## src/rtl/tiny_pkg.sv

```systemverilog
// Shared defaults, register map and working-state record for the tinyenc cipher block.
package tiny_pkg;
  localparam logic [63:0] KEY_DEF   = 64'h816fc52b09e74da3;
  localparam logic [15:0] DELTA_DEF = 16'h1;
  localparam int          SHL_DEF   = 4;
  localparam int          SHR_DEF   = 5;
  localparam logic [7:0]  ROUND_DEF = 8'd1;

  localparam logic [31:0] ADDR_K10   = 32'h0;
  localparam logic [31:0] ADDR_K32   = 32'h4;
  localparam logic [31:0] ADDR_DELTA = 32'h8;
  localparam logic [31:0] ADDR_STAT  = 32'hC;

  // Per-block snapshot: config can change underneath without disturbing a block in flight.
  typedef struct packed {
    logic [63:0] key;
    logic [15:0] delta;
    logic [15:0] sum;
    logic [15:0] y;
    logic [15:0] x;
  } work_t;
endpackage

```

## src/rtl/tiny_mix.sv

```systemverilog
// Round mix function: ((v<<SHL)+ka) ^ (v+sum) ^ ((v>>SHR)+kb), all modulo 2^16.
module tiny_mix #(
  parameter int SHL = 4,
  parameter int SHR = 5
) (
  input  logic [15:0] v,
  input  logic [15:0] sum,
  input  logic [15:0] ka,
  input  logic [15:0] kb,
  output logic [15:0] f
);
  logic [15:0] shl_v, shr_v;
  assign shl_v = v << SHL;
  assign shr_v = v >> SHR;
  assign f     = (shl_v + ka) ^ (v + sum) ^ (shr_v + kb);
endmodule

```

## src/rtl/tinyenc.sv

```systemverilog
// Iterative 32-bit block encryptor, one round per clock, with a small register config port.
module tinyenc import tiny_pkg::*; #(
  parameter logic [63:0] KEY   = KEY_DEF,
  parameter logic [15:0] DELTA = DELTA_DEF,
  parameter int          SHL   = SHL_DEF,
  parameter int          SHR   = SHR_DEF,
  parameter logic [7:0]  ROUND = ROUND_DEF
) (
  input  logic        clk,
  input  logic        prstb,
  input  logic        req,
  input  logic [31:0] wdata,
  output logic        ack,
  output logic [31:0] rdata,
  input  logic        psel,
  input  logic        penable,
  input  logic        pwrite,
  input  logic [31:0] paddr,
  input  logic [31:0] pwdata,
  output logic [31:0] prdata,
  output logic        pready
);
  if (ROUND == 8'd0) begin : g_bad_round
    $error("tinyenc: ROUND must be nonzero");
  end

  logic [63:0] key_q;
  logic [15:0] delta_q;
  work_t       w_q;
  logic [7:0]  i_q;
  logic [31:0] rdata_q, prdata_q;
  logic [15:0] sum_d, x_d, y_d, fx, fy;
  logic        busy;

  assign busy   = (i_q != 8'd0);
  assign ack    = ~busy;
  assign rdata  = rdata_q;
  assign prdata = prdata_q;
  assign pready = 1'b1;

  // x update uses the old y; y update uses the freshly computed x.
  assign sum_d = w_q.sum + w_q.delta;
  tiny_mix #(.SHL(SHL), .SHR(SHR)) u_mix_x (
    .v(w_q.y), .sum(sum_d), .ka(w_q.key[15:0]), .kb(w_q.key[31:16]), .f(fx)
  );
  assign x_d = w_q.x + fx;
  tiny_mix #(.SHL(SHL), .SHR(SHR)) u_mix_y (
    .v(x_d), .sum(sum_d), .ka(w_q.key[47:32]), .kb(w_q.key[63:48]), .f(fy)
  );
  assign y_d = w_q.y + fy;

  always_ff @(posedge clk or negedge prstb) begin
    if (!prstb) begin
      w_q     <= '0;
      i_q     <= 8'd0;
      rdata_q <= '0;
    end else if (ack && req) begin
      w_q <= '{key: key_q, delta: delta_q, sum: 16'h0, y: wdata[31:16], x: wdata[15:0]};
      i_q <= ROUND;
    end else if (busy) begin
      w_q.sum <= sum_d;
      w_q.x   <= x_d;
      w_q.y   <= y_d;
      i_q     <= i_q - 8'd1;
      if (i_q == 8'd1) rdata_q <= {y_d, x_d};
    end
  end

  always_ff @(posedge clk or negedge prstb) begin
    if (!prstb) begin
      key_q    <= KEY;
      delta_q  <= DELTA;
      prdata_q <= '0;
    end else begin
      if (psel && penable && pwrite) begin
        case (paddr)
          ADDR_K10:   key_q[31:0]  <= pwdata;
          ADDR_K32:   key_q[63:32] <= pwdata;
          ADDR_DELTA: delta_q      <= pwdata[15:0];
          default: ;
        endcase
      end
      if (psel) begin
        case (paddr)
          ADDR_K10:   prdata_q <= key_q[31:0];
          ADDR_K32:   prdata_q <= key_q[63:32];
          ADDR_DELTA: prdata_q <= {16'h0, delta_q};
          ADDR_STAT:  prdata_q <= {16'h0, i_q, 7'h0, busy};
          default:    prdata_q <= '0;
        endcase
      end
    end
  end
endmodule
```

## config.mk

```make
export PLATFORM = ihp-sg13g2
export DESIGN_NAME = tinyenc
export DESIGN_NICKNAME = d
export VERILOG_FILES = /design/src/rtl/tiny_pkg.sv /design/src/rtl/tiny_mix.sv /design/src/rtl/tinyenc.sv
export SDC_FILE = /design/constraint.sdc
export NUM_CORES = 1
export LEC_CHECK = 0
export BUFFER_PORTS_ARGS = -buffer_cell sg13g2_buf_2
export CELL_PAD_IN_SITES_DETAIL_PLACEMENT = 2
export CELL_PAD_IN_SITES_GLOBAL_PLACEMENT = 2
export CORE_MARGIN = 22
export CORE_UTILIZATION = 40
export DETAILED_ROUTE_END_ITERATION = 10
export GPL_ROUTABILITY_DRIVEN = 0
export GPL_TIMING_DRIVEN = 0
export PLACE_DENSITY_LB_ADDON = 0.08
export SYNTH_ARGS = -nofsm -noshare
export SYNTH_HDL_FRONTEND = slang
export SYNTH_SLANG_ARGS = --single-unit
export TNS_END_PERCENT = 50
```

## constraint.sdc

```tcl
create_clock -name clk -period 13.83 [get_ports clk]
set_input_delay 2.766 -clock clk [delete_from_list [all_inputs] [get_ports clk]]
set_output_delay 2.766 -clock clk [all_outputs]
set_load 0.02 [all_outputs]
```

==> results.toml, run 1 <==
[layout]
finalNonFillerCells = 2825
area.growth.synth_to_final_pct = 12.81
antenna-diode-count = 0
layout-drive-gt1-share = 0.1444
fin_nets = 2924
final_util = 0.4554

[worst_setup_path]
slowest_stage = "nor4_1"
critPathBufInv = 8
critical_path_class = "flop to flop"
path_depth = 31
endpoint_kind = "flop"
start_kind = "flop"
cp.arrival_ns = 5.93
required_ns = 13.98
max_stage_delay_ns = 0.51
crit_path_frequent_cell = "xnor2_1"
critPathMaxFanout = 8
crit_family = "simple AND/OR/NAND/NOR gates"
reg2regPathDepth = 31

[clock_network]
root_buffer = "buf_16"
hold_buffers = 0
cts_inserted_buffers = 44
h-tree-depth = 3
insertion_delay_ns = 0.29
tritoncts = "done"
post-cts-setup-buffers = 0
cts_sinks = 280
clk_path_buf_depth = 3
post_cts_resized = 0
path_clk_slew_ns = 0.03

[flow_run]
cap_violations = 0

[die]
initial_core_util = 0.4037
die_w_um = 349.0
die_area_um2 = 121800
rows = 80
pin_count = 168
taps = 0
die_h_um = 349.0
core_um2 = 92170

[timing]
timing.slew.headroom = 0.7540
fmax_mhz = 172.9
hold-worst-slack_ns = 0.2809
drv_slew = 0
finalSetupTns_ns = 0
tightest_slew_ns = 0.6169
drv_fanout = 0
finalClockSkew_ns = 0.01960
finalCritPeriodShare = 0.4181
rsz0062_at_grt = "false"
hold_violations = 0
fin_crit_ns = 5.782
setup_viol = 0

[route]
vias_per_cell = 6.803
drt-initial-drc-count = 1043
first_pass_iters = 5
drtAntennaViolNets = 0
drt-wirelength-per-cell_um = 42.38
routed_wl_um = 119700
vias = 19220
drc = 0

[global_routing]
overflow = 0
use_metal2 = 0.3084
first_global_vias = 20030
grtUsagemetal3 = 0.1972
grt_pass1_wl_um = 170000
grtUsagemetal4 = 0.008409
grt_usage = 0.1255
grt_max_degree = 9
antenna_found_initial = 0
busiest_layer = "Metal2"

[run_status]
status = "finished clean"

[synthesis]
synth_warnings = 1
syn_area_um2 = 37210
avgSynthCellArea_um2 = 15.09
ys_ff_latch = 280
postSynthCellCount = 2466
syn_nets = 2568
netlist-cell-type-count = 44
yosysSeqAreaShare = 0.3687
synth_ff_type = "dfrbpq_1"

[placed_design]
place_inst = 2776
numPortBuffers = 162
hpwl_um = 99690

[hold_path]
holdPathStages = 2
hold_class = "flop to flop"
## layer usage
layer,up-vias,wire length [um]
Metal3,442,52650
Metal4,0,4564
Metal5,-,0
Metal2,9415,62520
Metal1,9361,-
## final cells by class
cell class              instances  area (um^2)
tie cells                       1        7.258
flip-flops and latches        280        13720
repair buffers                310         2544
multi-input cells            1806        19980
plain buffers                 318         3172
fillers                      6090        50200
clock buffers                  49         2223
inverters                      61        333.9
## Yosys cell counts (all sizes together) (5+ instances only)
cell	n	share of area
and2	44	0.011
nand4	35	0.010
or2	27	0.0066
a22oi	35	0.010
nor2b	16	0.0039
and4	18	0.0071
nor4	31	0.011
nand2	247	0.049
dfrbpq	280	0.37
nor3	58	0.017
nand3	93	0.023
a21o	56	0.019
nor2	156	0.031
buf	318	0.085
or3	16	0.0055
inv	61	0.0090
a21oi	140	0.036
mux2	144	0.070
o21ai	255	0.062
and3	19	0.0065
xor2	43	0.017
or4	6	0.0023
nand2b	46	0.012
mux4	5	0.0051
xnor2	237	0.092
nand3b	23	0.0079
a221oi	56	0.022
## worst reg2reg max path, delay by kind of cell, from the launching register on
kind	cells	stage delay (ns)
buffers and inverters	8	1.21
and+or+nand+nor	9	2.07
xor gates and xnor gates	7	1.18
AOI/OAI and AO/OA	7	1.03
DFF	1	0.16
## cell families (layout without fill, tap and decap cells)
| group | count (synthesis) | after routing | share of synthesized area |
|---|---|---|---|
| xor+xnor | 280 | 280 | 0.1092 |
| flops | 280 | 280 | 0.3687 |
| simple gates | 835 | 835 | 0.2028 |
| compound gates | 542 | 542 | 0.1494 |
| mux | 149 | 149 | 0.07540 |
| other cells | 1 | 1 | 0.0001951 |
| buf+inv | 379 | 738 | 0.09422 |
## layout by cell type, fill, tap and decap left out, types with 45 or more instances in the layout
| cell | n |
|---|---|
| buf_1 | 328 |
| dfrbpq_1 | 280 |
| o21ai_1 | 255 |
| nand2_1 | 238 |
| xnor2_1 | 237 |
| buf_2 | 236 |
| nor2_1 | 150 |
| mux2_1 | 143 |
| a21oi_1 | 128 |
| nand3_1 | 93 |
| inv_1 | 60 |
| a221oi_1 | 56 |
| buf_16 | 52 |
| a21o_1 | 52 |
| nor3_1 | 45 |
## stage by stage
stage | cell area [um^2] | worst slack, ns
floorplan | 37210 | 9.392
global placement | 38680 | 7.178
detailed placement | 39750 | 8.024
CTS | 41970 | 8.117
global route | 41970 | 7.711
finish | 41970 | 8.048
## flip-flops by register name, indices dropped and copies added, names as in the netlist
| name | count |
|---|---|
| delta_q | 16 |
| key_q | 64 |
| i_q | 8 |
| prdata | 32 |
| w_q | 128 |
| rdata | 32 |
## worst paths after layout
path	slack [ns]	startpoint	endpoint
max	8.05	w_q[50]	w_q[29]
min	0.28	rdata[28]	rdata[28]
max reg2reg	8.05	w_q[50]	w_q[29]
min reg2reg	0.28	rdata[28]	rdata[28]
max in group asynchronous	9.73	prstb	delta_q[15]
min in group asynchronous	3.23	prstb	w_q[38]
Power of run 1 is not shown: default switching activity piles up to over one toggle a cycle in this logic, so the estimate is an artifact.
==> run 2, diff against run 1 <==
Settings changed: ABC_AREA from default to 1, CORE_UTILIZATION 40 to 35.
Clock period 13.83 ns to 4.8 ns, I/O delays scaled along.
==> results.toml, run 2 <==
[layout]
top_register = "w_q"
fin_nets = 2624
layout-drive-gt1-share = 0.1394
final_cell_mix = "467 x nand2_1, 277 x dfrbpq_1, 258 x buf_1, 207 x inv_1, 194 x o21ai_1"
fin_area_um2 = 35550
reg_top3 = "w_q (128), key_q (64)"
final_util = 0.4144
regArea_um2 = 13720
finalNonFillerCells = 2525
multi_input_area_um2 = 14830
antenna-diode-count = 0
fill_cells = 5829
largest_reg_flops = 128
area.growth.synth_to_final_pct = 16.71
layout_commonest_cell = "nand2_1"

[die]
die_area_um2 = 114900
rows = 77
die_w_um = 339.0
core_um2 = 85780
die_h_um = 339.0
pin_count = 168
initial_core_util = 0.3550
taps = 0

[synthesis]
ys_ff_latch = 280
avgSynthCellArea_um2 = 14.23
netlist-cell-type-count = 35
yosysSeqAreaShare = 0.4504
yosys-top-cells-area = "dfrbpq_1 45%, nand2_1 11%, xnor2_1 6.3%, o21ai_1 5.8%, nand3_1 3.8%"
synth_warnings = 1
syn_nets = 2243
synth_commonest_cells = "477 x nand2_1, 280 x dfrbpq_1, 210 x inv_1, 194 x o21ai_1, 132 x xnor2_1"
postSynthCellCount = 2141
synth_area_leader_cell = "dfrbpq_1"
syn_area_um2 = 30460
synth_ff_type = "dfrbpq_1"
synth_top_area_frac = 0.4504
yosysMostFrequentCell = "nand2_1"

[worst_setup_path]
reg2reg_slack_ns = 0.36
max_stage_delay_ns = 0.21
endpoint_kind = "flop"
reg2regPathDepth = 49
r2r-start = "w_q[33]"
critPathMaxFanout = 5
reg2reg_to = "w_q[31]"
crit_path_start = "w_q[33]"
slowest_stage = "xor2_1"
required_ns = 4.95
crit_path_frequent_cell = "nand2_2"
crit_path_end = "w_q[31]"
start_kind = "flop"
cp.arrival_ns = 4.59
critical_path_class = "flop to flop"

[route]
routed_wl_um = 92790
vias = 15260
metal2_length_um = 49180
drtAntennaViolNets = 0
metal3_length_um = 42220
drc = 0
first_pass_iters = 4
vias_per_cell = 6.045
drt-wirelength-per-cell_um = 36.75
route.metal4.wl_um = 1394
drt-initial-drc-count = 670

[clock_network]
path_clk_slew_ns = 0.03
root_buffer = "buf_16"
h-tree-depth = 3
cts_sinks = 280
clk_path_buf_depth = 3
hold_buffers = 0
tritoncts = "done"
cts_inserted_buffers = 44
insertion_delay_ns = 0.28

[global_routing]
grt_usage = 0.1034
grt_pass1_wl_um = 132800
grt_max_degree = 9
overflow = 0
first_global_vias = 16500
antenna_found_initial = 1

[timing]
fmax_mhz = 225.3
finalClockSkew_ns = 0.009760
drv_slew = 0
finalCritPeriodShare = 0.9247
drv_fanout = 0
tightest_slew_ns = 0.4268
fin_ws_ns = 0.3614
fin_crit_ns = 4.439
hold_violations = 0
setup_viol = 0
timing.slew.headroom = 0.8298

[hold_path]
hold_class = "flop to flop"

[flow_run]
cap_violations = 0

[placed_design]
pre_cts_slack_ns = 0.1014
hpwl_um = 78020
place_inst = 2420
placedInstanceArea_um2 = 32780
numPortBuffers = 164

[run_status]
status = "finished clean"
run 2: cell types whose count changed after synthesis, sizes merged, moves of 50 or more:
cell,change
nand2,+299
xnor2,-105
o21ai,-61
a221oi,-50
buf,-214
mux2,-94
inv,+156
run 2: cell families (layout without fill, tap and decap cells):
family                    after synthesis  after routing  synth area share
AOI/OAI and AO/OA                     362            362            0.1144
and+or+nand+nor                       949            949            0.2553
muxes                                  50             50           0.02979
other                                   1              1         0.0002383
DFF                                   280            280            0.4504
xor gates and xnor gates              178            178           0.08484
buffers and inverters                 321            705           0.06506
run 2: timing repair:
action / 4_1_cts / 5_1_grt
setup buffers: 0 / 58
endpoints found under the hold margin: 0 / 0
resized for setup: 0 / 25
endpoints found under the setup margin: 0 / 10
run 2: routing by layer:
layer	vias up	track usage	part of all wire
Metal5	-	0	0
Metal2	7218	0.2514	0.53
Metal4	0	0.001137	0.015
Metal3	164	0.1691	0.46
Metal1	7882	-	-
run 2: area by class of cell:
| cell class | count | area share |
|---|---|---|
| clock buffer | 49 | 0.06253 |
| inverter | 217 | 0.03394 |
| buffer | 102 | 0.02169 |
| timing repair buffer | 337 | 0.07851 |
| tie | 1 | 0.0002042 |
| sequential | 280 | 0.3860 |
| multi-input combinational | 1539 | 0.4171 |
run 2: worst min path at each step:
| stage | cells past startpoint | endpoint | startpoint |
|---|---|---|---|
| 2_1_floorplan | 2 | delta_q[11] | delta_q[11] |
| 3_3_place_gp | 2 | delta_q[11] | delta_q[11] |
| 3_5_place_dp | 2 | key_q[12] | key_q[12] |
| 4_1_cts | 2 | key_q[12] | key_q[12] |
| 5_1_grt | 2 | delta_q[15] | delta_q[15] |
| 6_report | 2 | key_q[9] | key_q[9] |
run 2: metrics by stage:
step / TNS, ns / hold WS [ns]
4_1_cts: 0 / 0.2909
5_1_grt: -0.09429 / 0.3070
3_5_place_dp: 0 / 0.2834
6_report: 0 / 0.2895
3_3_place_gp: -4.477 / 0.2783
2_1_floorplan: 0 / 0.2679
run 2: worst max-delay path, delay by kind of cell (launching register included):
family	cells	cell delay, ns
AND/OR/NAND/NOR	38	2.79
buffers and inverters	6	0.58
XOR/XNOR	3	0.50
AO/OA/AOI/OAI	2	0.28
flip-flops	1	0.17
Power of run 2 is left out for the same reason.
==> run 3, diff against run 2 <==
Settings changed: CELL_PAD_IN_SITES_DETAIL_PLACEMENT 2 to default, CELL_PAD_IN_SITES_GLOBAL_PLACEMENT 2 to default, CORE_UTILIZATION 35 to 40.
==> results.toml, run 3 (same netlist as run 2, synthesis figures left out) <==
[run_status]
status = "finished clean"

[timing]
fmax_mhz = 230.4
fin_crit_ns = 4.340
timing.slew.headroom = 0.8260
tightest_slew_ns = 0.4362
finalClockSkew_ns = 0.01959
hold_violations = 0
drv_slew = 0
finalCritPeriodShare = 0.9041
drv_fanout = 0
setup_viol = 0

[worst_setup_path]
r2r-start = "w_q[48]"
max_stage_delay_ns = 0.24
slowest_stage = "dfrbpq_1"
cp.arrival_ns = 4.56
reg2reg_to = "w_q[30]"
critPathMaxFanout = 5
critical_path_class = "flop to flop"
endpoint_kind = "flop"
reg2reg_slack_ns = 0.46
reg2regPathDepth = 44
required_ns = 5.02
start_kind = "flop"
crit_path_frequent_cell = "nand2_2"

[clock_network]
insertion_delay_ns = 0.34
cts_sinks = 280
h-tree-depth = 3
path_clk_slew_ns = 0.03
clk_path_buf_depth = 3
cts_inserted_buffers = 44
tritoncts = "done"
root_buffer = "buf_8"

[route]
drt-wirelength-per-cell_um = 32.58
first_pass_iters = 4
drc = 0
drt-initial-drc-count = 745
drtAntennaViolNets = 0
routed_wl_um = 80710
vias = 14920
vias_per_cell = 6.025

[placed_design]
numPortBuffers = 164
placedInstanceArea_um2 = 32760
hpwl_um = 68040

[layout]
antenna-diode-count = 0
layout-drive-gt1-share = 0.1304
area.growth.synth_to_final_pct = 14.52
final_cell_mix = "476 x nand2_1, 279 x dfrbpq_1, 217 x buf_1, 210 x inv_1, 194 x o21ai_1"
top_register = "w_q"
fill_cells = 4568
fin_area_um2 = 34880
largest_reg_flops = 128
reg_top3 = "w_q (128), key_q (64)"
layout_commonest_cell = "nand2_1"
fin_nets = 2576

[global_routing]
busiest_layer = "Metal2"
first_global_vias = 15210
grt_pass1_wl_um = 115600
use_metal2 = 0.2391
grtUsagemetal4 = 0.003453
grt_max_degree = 10
grtUsagemetal3 = 0.1711
antenna_found_initial = 0
grt_usage = 0.1017
overflow = 0

[die]
rows = 72
core_um2 = 74990
die_area_um2 = 102400
initial_core_util = 0.4062
die_w_um = 319.9
taps = 0
die_h_um = 319.9
pin_count = 168

[hold_path]
hold_start = "delta_q[11]"
holdPathStages = 2
holdPathEnd = "delta_q[11]"
hold_class = "flop to flop"

[flow_run]
cap_violations = 0
-- run 3: stage by stage --
stage	util	worst slack [ns]	hold WS [ns]	cells	setup TNS, ns
3_5_place_dp	0.4369	0.3644	0.2806	2418	0
5_1_grt	0.4651	-0.01306	0.3021	2477	-0.01306
2_1_floorplan	-	1.169	0.2679	2141	0
3_3_place_gp	0.4260	-0.07194	0.2784	2305	-2.861
4_1_cts	0.4640	0.3714	0.2893	2467	0
6_report	0.4651	0.4602	0.2902	2477	0
-- run 3: worst max path at each step --
stage | slack [ns] | start | endpoint | cells after the start
4_1_cts | 0.37 | w_q[48] | w_q[30] | 44
6_report | 0.46 | w_q[48] | w_q[30] | 44
3_3_place_gp | -0.07 | prstb | rdata[4] | 1
3_5_place_dp | 0.36 | w_q[48] | w_q[30] | 44
5_1_grt | -0.01 | w_q[21] | w_q[30] | 48
2_1_floorplan | 1.17 | w_q[48] | rdata[31] | 46
-- run 3: final cells by class --
class                           count  area [um^2]  share of cell area
Buffer                            102        765.7             0.02195
Clock buffer                       49         2027             0.05811
Inverter                          217         1201             0.03444
Multi-Input combinational cell   1539        14750              0.4230
Sequential cell                   280        13720              0.3933
Tie cell                            1        7.258           0.0002081
Timing Repair Buffer              289         2404             0.06893
-- run 3: layer usage --
metal	share of wire	routed length [um]	vias to the layer above
Metal1	-	-	7779
Metal2	0.50	40690	6866
Metal3	0.47	37600	277
Metal4	0.030	2415	2
Metal5	0.000074	6	-
-- run 3: worst max-delay path, delay by kind of cell (launching register included) --
family	cells	cell delay (ns)
AO/OA/AOI/OAI	3	0.32
XOR/XNOR	4	0.63
buffers and inverters	2	0.15
flip-flops	1	0.24
AND/OR/NAND/NOR	35	2.88
-- run 3: what timing repair did --
action                                  in CTS  in global routing
resized for setup                            0                  2
hold buffers                                 0                  0
setup buffers                                0                 11
endpoints found under the setup margin       0                  7
Power of run 3 is left out for the same reason.
